===== src/rtl/cpu_cond_pkg.sv =====
// Shared types for the condition/flag path: condition encodings, the NZCV flag
// record, the gated-control bundle, and helpers for condition evaluation and flag merge.
package cpu_cond_pkg;

  typedef enum logic [3:0] {
    EQ = 4'b0000,
    NE = 4'b0001,
    CS = 4'b0010,
    CC = 4'b0011,
    MI = 4'b0100,
    PL = 4'b0101,
    VS = 4'b0110,
    VC = 4'b0111,
    HI = 4'b1000,
    LS = 4'b1001,
    GE = 4'b1010,
    LT = 4'b1011,
    GT = 4'b1100,
    LE = 4'b1101,
    AL = 4'b1110,
    NV = 4'b1111
  } cond_e;

  typedef struct packed {
    logic n;
    logic z;
    logic c;
    logic v;
  } flags_t;

  typedef struct packed {
    logic pc_src;
    logic reg_write;
    logic mem_write;
    logic cond_ex;
  } gated_ctl_t;

  localparam logic [1:0] FW_NZ = 2'b10;
  localparam logic [1:0] FW_CV = 2'b01;

  function automatic logic cond_eval(cond_e cond, flags_t f);
    logic r;
    r = 1'b0;
    case (cond)
      EQ: r = f.z;
      NE: r = ~f.z;
      CS: r = f.c;
      CC: r = ~f.c;
      MI: r = f.n;
      PL: r = ~f.n;
      VS: r = f.v;
      VC: r = ~f.v;
      HI: r = f.c & ~f.z;
      LS: r = ~f.c | f.z;
      GE: r = (f.n == f.v);
      LT: r = (f.n != f.v);
      GT: r = ~f.z & (f.n == f.v);
      LE: r = f.z | (f.n != f.v);
      AL: r = 1'b1;
      default: r = 1'b0;
    endcase
    return r;
  endfunction

  // Overlay a pending update onto a flag set, field group by field group.
  function automatic flags_t merge_flags(flags_t base, logic vld, logic [1:0] mask,
                                         flags_t upd);
    flags_t r;
    r = base;
    if (vld && ((mask & FW_NZ) != 2'b00)) begin
      r.n = upd.n;
      r.z = upd.z;
    end
    if (vld && ((mask & FW_CV) != 2'b00)) begin
      r.c = upd.c;
      r.v = upd.v;
    end
    return r;
  endfunction

endpackage


===== src/rtl/cond_flag_unit_if.sv =====
// EX-side control bundle of the condition/flag unit: decode controls in,
// gated controls, stall and committed flags out.
interface cond_flag_unit_if;
  logic       en;
  logic       flush;
  logic       valid_in;
  logic [3:0] cond;
  logic [1:0] flag_w;
  logic [3:0] alu_flags;
  logic       pcs_in;
  logic       reg_w_in;
  logic       mem_w_in;
  logic       pc_src;
  logic       reg_write;
  logic       mem_write;
  logic       cond_ex;
  logic       hazard_stall;
  logic [3:0] flags;

  modport master (
    output en, flush, valid_in, cond, flag_w, alu_flags, pcs_in, reg_w_in, mem_w_in,
    input  pc_src, reg_write, mem_write, cond_ex, hazard_stall, flags
  );

  modport slave (
    input  en, flush, valid_in, cond, flag_w, alu_flags, pcs_in, reg_w_in, mem_w_in,
    output pc_src, reg_write, mem_write, cond_ex, hazard_stall, flags
  );
endinterface


===== src/rtl/cond_check.sv =====
// Combinational condition checker: evaluates a condition code against NZCV.
module cond_check
  import cpu_cond_pkg::*;
(
  input  cond_e  cond,
  input  flags_t flags,
  output logic   ok
);
  assign ok = cond_eval(cond, flags);
endmodule


===== src/rtl/cond_flag_unit.sv =====
// Architectural NZCV flags with a one-entry pending update, plus condition gating
// of PCSrc/RegWrite/MemWrite. Define FLAG_FWD_EN to bypass the pending entry into evaluation.
module cond_flag_unit
  import cpu_cond_pkg::*;
#(
  parameter logic [3:0]  RESET_FLAGS = 4'b0000,
  parameter int unsigned COND_W      = 4
) (
  input  logic           clk,
  input  logic           rst_n,
  cond_flag_unit_if.slave bus
);

  logic [COND_W-1:0] cond_raw;
  cond_e             cond_s;

  flags_t     flags_q, flags_d;
  logic       pend_vld_q, pend_vld_d;
  logic [1:0] pend_mask_q, pend_mask_d;
  flags_t     pend_val_q, pend_val_d;
  gated_ctl_t out_q, out_d;

  flags_t eff_flags;
  logic   cond_ok;
  logic   hazard;
  logic   live;
  logic   pass;

  assign cond_raw = bus.cond;
  assign cond_s   = cond_e'(cond_raw);

`ifdef FLAG_FWD_EN
  assign eff_flags = merge_flags(flags_q, pend_vld_q, pend_mask_q, pend_val_q);
  assign hazard    = 1'b0;
`else
  // Without the bypass, any conditional instruction must wait for the pending commit.
  assign eff_flags = flags_q;
  assign hazard    = bus.valid_in & ~bus.flush & pend_vld_q & (cond_s != AL);
`endif

  cond_check u_cond_check (
    .cond  (cond_s),
    .flags (eff_flags),
    .ok    (cond_ok)
  );

  assign live = bus.valid_in & ~bus.flush & ~hazard;
  assign pass = live & cond_ok;

  always_comb begin
    flags_d     = flags_q;
    pend_vld_d  = pend_vld_q;
    pend_mask_d = pend_mask_q;
    pend_val_d  = pend_val_q;
    out_d       = out_q;
    if (bus.en) begin
      // The older pending update retires into F while the new one is captured.
      flags_d         = merge_flags(flags_q, pend_vld_q, pend_mask_q, pend_val_q);
      pend_vld_d      = pass & (|bus.flag_w);
      pend_mask_d     = bus.flag_w;
      pend_val_d      = flags_t'(bus.alu_flags);
      out_d.pc_src    = pass & bus.pcs_in;
      out_d.reg_write = pass & bus.reg_w_in;
      out_d.mem_write = pass & bus.mem_w_in;
      out_d.cond_ex   = pass;
    end
  end

  always_ff @(posedge clk or negedge rst_n) begin
    if (!rst_n) begin
      flags_q    <= flags_t'(RESET_FLAGS);
      pend_vld_q <= 1'b0;
      out_q      <= '0;
    end else begin
      flags_q    <= flags_d;
      pend_vld_q <= pend_vld_d;
      out_q      <= out_d;
    end
  end

  // Pending payload is only meaningful while pend_vld_q is set.
  always_ff @(posedge clk) begin
    pend_mask_q <= pend_mask_d;
    pend_val_q  <= pend_val_d;
  end

  assign bus.flags        = flags_q;
  assign bus.pc_src       = out_q.pc_src;
  assign bus.reg_write    = out_q.reg_write;
  assign bus.mem_write    = out_q.mem_write;
  assign bus.cond_ex      = out_q.cond_ex;
  assign bus.hazard_stall = hazard;

endmodule

===== src/flat_wrapper.sv =====
// flat-port wrapper written by rule: the top's interface ports become plain ports
module cond_flag_unit_flat import cpu_cond_pkg::*;
#(
  parameter logic [3:0]  RESET_FLAGS = 4'b0000,
  parameter int unsigned COND_W      = 4
)
  (clk, rst_n, bus_en, bus_flush, bus_valid_in, bus_cond, bus_flag_w, bus_alu_flags, bus_pcs_in, bus_reg_w_in, bus_mem_w_in, bus_pc_src, bus_reg_write, bus_mem_write, bus_cond_ex, bus_hazard_stall, bus_flags);
  cond_flag_unit_if bus_i ();
  input  logic clk;
  input  logic rst_n;
  input wire logic [$bits(bus_i.en)-1:0] bus_en;
  input wire logic [$bits(bus_i.flush)-1:0] bus_flush;
  input wire logic [$bits(bus_i.valid_in)-1:0] bus_valid_in;
  input wire logic [$bits(bus_i.cond)-1:0] bus_cond;
  input wire logic [$bits(bus_i.flag_w)-1:0] bus_flag_w;
  input wire logic [$bits(bus_i.alu_flags)-1:0] bus_alu_flags;
  input wire logic [$bits(bus_i.pcs_in)-1:0] bus_pcs_in;
  input wire logic [$bits(bus_i.reg_w_in)-1:0] bus_reg_w_in;
  input wire logic [$bits(bus_i.mem_w_in)-1:0] bus_mem_w_in;
  output wire logic [$bits(bus_i.pc_src)-1:0] bus_pc_src;
  output wire logic [$bits(bus_i.reg_write)-1:0] bus_reg_write;
  output wire logic [$bits(bus_i.mem_write)-1:0] bus_mem_write;
  output wire logic [$bits(bus_i.cond_ex)-1:0] bus_cond_ex;
  output wire logic [$bits(bus_i.hazard_stall)-1:0] bus_hazard_stall;
  output wire logic [$bits(bus_i.flags)-1:0] bus_flags;
  assign bus_i.en = bus_en;
  assign bus_i.flush = bus_flush;
  assign bus_i.valid_in = bus_valid_in;
  assign bus_i.cond = bus_cond;
  assign bus_i.flag_w = bus_flag_w;
  assign bus_i.alu_flags = bus_alu_flags;
  assign bus_i.pcs_in = bus_pcs_in;
  assign bus_i.reg_w_in = bus_reg_w_in;
  assign bus_i.mem_w_in = bus_mem_w_in;
  assign bus_pc_src = bus_i.pc_src;
  assign bus_reg_write = bus_i.reg_write;
  assign bus_mem_write = bus_i.mem_write;
  assign bus_cond_ex = bus_i.cond_ex;
  assign bus_hazard_stall = bus_i.hazard_stall;
  assign bus_flags = bus_i.flags;
  cond_flag_unit #(.RESET_FLAGS(RESET_FLAGS), .COND_W(COND_W)) u_core (.clk(clk), .rst_n(rst_n), .bus(bus_i));
endmodule

===== config.mk =====
export PLATFORM = asap7
export DESIGN_NAME = cond_flag_unit_flat
export DESIGN_NICKNAME = d
export VERILOG_FILES = /design/src/rtl/cpu_cond_pkg.sv /design/src/rtl/cond_flag_unit_if.sv /design/src/rtl/cond_check.sv /design/src/rtl/cond_flag_unit.sv /design/src/flat_wrapper.sv
export SDC_FILE = /design/constraint.sdc
export NUM_CORES = 1
export LEC_CHECK = 0
export BUFFER_PORTS_ARGS = -buffer_cell BUFx2_ASAP7_75t_R
export CAP_MARGIN = 0
export CORE_MARGIN = 1
export CORE_UTILIZATION = 52
export CORNER = BC
export DETAILED_ROUTE_END_ITERATION = 10
export PLACE_DENSITY_LB_ADDON = 0.2
export SETUP_SLACK_MARGIN = 5.0
export SYNTH_ARGS = -nofsm -noshare
export SYNTH_HDL_FRONTEND = slang
export SYNTH_SLANG_ARGS = --single-unit

===== constraint.sdc =====
# times in ps, capacitances in fF
create_clock -name clk -period 208 [get_ports clk]
set_input_delay 10.4 -clock clk [delete_from_list [all_inputs] [get_ports clk]]
set_output_delay 10.4 -clock clk [all_outputs]
set_load 1 [all_outputs]

==> flow_summary.toml <==
[status]
outcome = "finished clean"

[power]
p_leak_nw = 9.27
vdd_drop_max_uv = 10000
pwr_density_cell_mw_per_mm2 = 25200

[sta]
finalClockSkew_ps = 2.77
tns_ps = 0
setup_slack_ps = 27.0
max-slew-margin-rel_pct = 84.1
period_minus_slack_ps = 181
rsz0062_at_grt = "false"
setup_viol = 0
drv_slew = 0
period_share_pct = 87.0
worst_pin_slew_ps = 50.8
fmax_ghz = 5.53
hold_viol_final = 0

[synthesis]
syn_area_per_cell_sq_um = 0.133
synth_area_sq_um = 13.1
seq_area_frac_synth_pct = 39.3
synth-main-ff-cell = "DFFASRHQNx1"
yosysMostFrequentCell = "INVx1"
synthTopCellsByCount = "INVx1 (17), AO21x1 (13), DFFASRHQNx1 (9), NOR2x1 (9)"
yosysTopAreaCell = "DFFASRHQNx1"
synthArstFlopShare_pct = 60.0
synthCells = 99
yosysWarnings = 1
synth_top_area_share_pct = 26.0
ys_seq_elements = 15
yosys-top-cells-area = "DFFASRHQNx1 (26%), DFFHQNx1 (13%), AO21x1 (8.7%)"
ys_types = 23

[detailed_routing]
drt_pass1_iterations = 2
drt.antenna.violating_nets = 0
drt_iter0_drc = 16
vias = 1066
drt-wirelength-per-cell_um = 1.44
post-route-drc-count = 0
avgViaCountPerCell = 5.86
wl_um = 262

[clock_network]
cts_sinks = 15
insertion_delay_ps = 33
htree_levels = 1
clkTransAtPathRegs_ps = 23
clockBufferDepth = 2
cts_tree = "done"
numCtsBuffers = 3
cts_root_buffer = "BUFx2"
cts_resized = 0

[die]
core_area_sq_um = 24.1
num_rows = 18
dieWidth_um = 7.03
ios = 27
dieHeight_um = 7.03
dieArea_sq_um = 49.4
initial_core_util_pct = 54.4

[setup_path]
r2r_start = "u_core.bus.flags[3]$_DFFE_PN0P_"
cp.required_ps = 228
critPathMaxFanout = 5
path_class = "reg -> reg"
r2r_end = "u_core.bus.pc_src$_DFFE_PN0P_"
endpoint_kind = "register"
startpoint_type = "register"
r2r_cells = 5
cp.arrival_ps = 201
rrSetupSlack_ps = 27

[worst_hold_path]
worstHoldStart = "bus_flag_w[1]"
min_to = "u_core.pend_mask_q[1]$_DFFE_PP_"
hold_class = "in -> reg"
holdPathStages = 3

[placement]
hpwlAfterDp_um = 189
finalWeightedCongestion = 0.484
io_buffers = 26
pre_cts_slack_ps = 32.5

[layout]
fin_nets = 165
area_growth_pct = 33.8
antenna_cells = 0
drive_above_1_share_pct = 45.2

[global_route]
grt_pass1_vias = 1104
grt_pass1_wl_um = 448
grt_max_degree = 16
grt_overflow = 0
grtUsageTotal_pct = 6.97

[run]
maxCapViolCount = 0
==> report_power, final <==
part / internal [W] / leakage [nW] / switching (W)
registers: 0.000126 / 1.91 / 0.0000241
clock network: 0.0000832 / 0.587 / 0.0000399
logic: 0.0000976 / 6.78 / 0.0000724
==> state kept, by name, summed over array words and instances (netlist names) <==
| signal | cells |
|---|---|
| u_core.bus.pc_src | 1 |
| u_core.pend_mask_q | 2 |
| u_core.bus.flags | 4 |
| u_core.bus.reg_write | 1 |
| u_core.pend_vld_q | 1 |
| u_core.bus.mem_write | 1 |
| u_core.bus.cond_ex | 1 |
| u_core.pend_val_q | 4 |
==> worst max-delay path, stage by stage (launching register included) <==
cell and delay (ps):
DFFASRHQNx1 52, XNOR2x2 30, XNOR2x2 21, AO21x1 23
AND4x1 24, AO222x2 18
==> cell families (layout without fill, tap and decap cells) <==
family          Yosys count  count (layout)  synth area share [%]
compound gates           29              29                  26.2
buf+inv                  21              60                  9.10
xor+xnor                  3               3                  3.66
simple gates             30              30                  21.4
flops                    15              15                  39.3
other cells               1               9                 0.333
==> layout make-up <==
class	count	area (sq um)
repair buffers	39	2.84
fillers	143	6.56
multi-input cells	62	6.74
clock buffers	4	0.656
flip-flops and latches	15	5.16
tie cells	9	0.394
inverters	17	0.744
well taps	36	1.05
==> routing by layer <==
layer	global-route usage, %	vias to the layer above	wire, um
M4	2.78	19	25
M7	0	-	0
M3	14.5	71	131
M6	0	0	0
M2	13.6	553	88
M5	3.36	0	17
M1	-	423	-
==> repair_timing <==
action | 4_1_cts | 5_1_grt
setup buffers | 0 | 0
endpoints found under the hold margin | 15 | 0
hold buffers | 13 | 0
==> how the worst max path moves through the flow <==
stage / from / to / slack, ps / cells after the start
floorplan: u_core.bus.flags[3]$_DFFE_PN0P_ / u_core.bus.mem_write$_DFFE_PN0P_ / 38 / 5
detailed placement: u_core.bus.flags[3]$_DFFE_PN0P_ / u_core.bus.pc_src$_DFFE_PN0P_ / 33 / 5
global placement: u_core.bus.flags[3]$_DFFE_PN0P_ / u_core.bus.mem_write$_DFFE_PN0P_ / 34 / 5
CTS: u_core.bus.flags[3]$_DFFE_PN0P_ / u_core.bus.pc_src$_DFFE_PN0P_ / 27 / 5
finish: u_core.bus.flags[3]$_DFFE_PN0P_ / u_core.bus.pc_src$_DFFE_PN0P_ / 27 / 5
global route: u_core.bus.flags[3]$_DFFE_PN0P_ / u_core.bus.pc_src$_DFFE_PN0P_ / 24 / 5
==> metrics by stage <==
stage                     instance area (sq um)  hold slack (ps)  util (%)  cells  total power, W
after floorplan                            13.5            -6.50         -    107        0.000276
after global placement                     16.0             15.3      66.2    165        0.000314
after detailed placement                   16.0             15.3      66.2    165        0.000317
after CTS                                  17.6             2.01      72.8    182        0.000443
after global routing                       17.6             1.80      72.8    182        0.000455
final                                      17.6             2.13      72.8    182        0.000443
==> layout by cell type, fill, tap and decap left out <==
| master | count |
|---|---|
| BUFx2 | 42 |
| INVx1 | 17 |
| AO21x1 | 13 |
| NOR2x1 | 9 |
| DFFASRHQNx1 | 9 |
| TIEHIx1 | 9 |
| OA21x2 | 6 |
| DFFHQNx1 | 6 |
| NAND2x1 | 5 |
| AND4x1 | 5 |
| AO222x2 | 5 |
| AND3x1 | 4 |
| AND2x2 | 4 |
| XNOR2x2 | 3 |
| AOI211x1 | 2 |
| AND2x4 | 1 |
| AO31x2 | 1 |
| OR3x4 | 1 |
| OA211x2 | 1 |
| OR3x2 | 1 |
| AOI21x1 | 1 |
| BUFx24 | 1 |
Note: power is estimated with default switching activity, not from simulation.
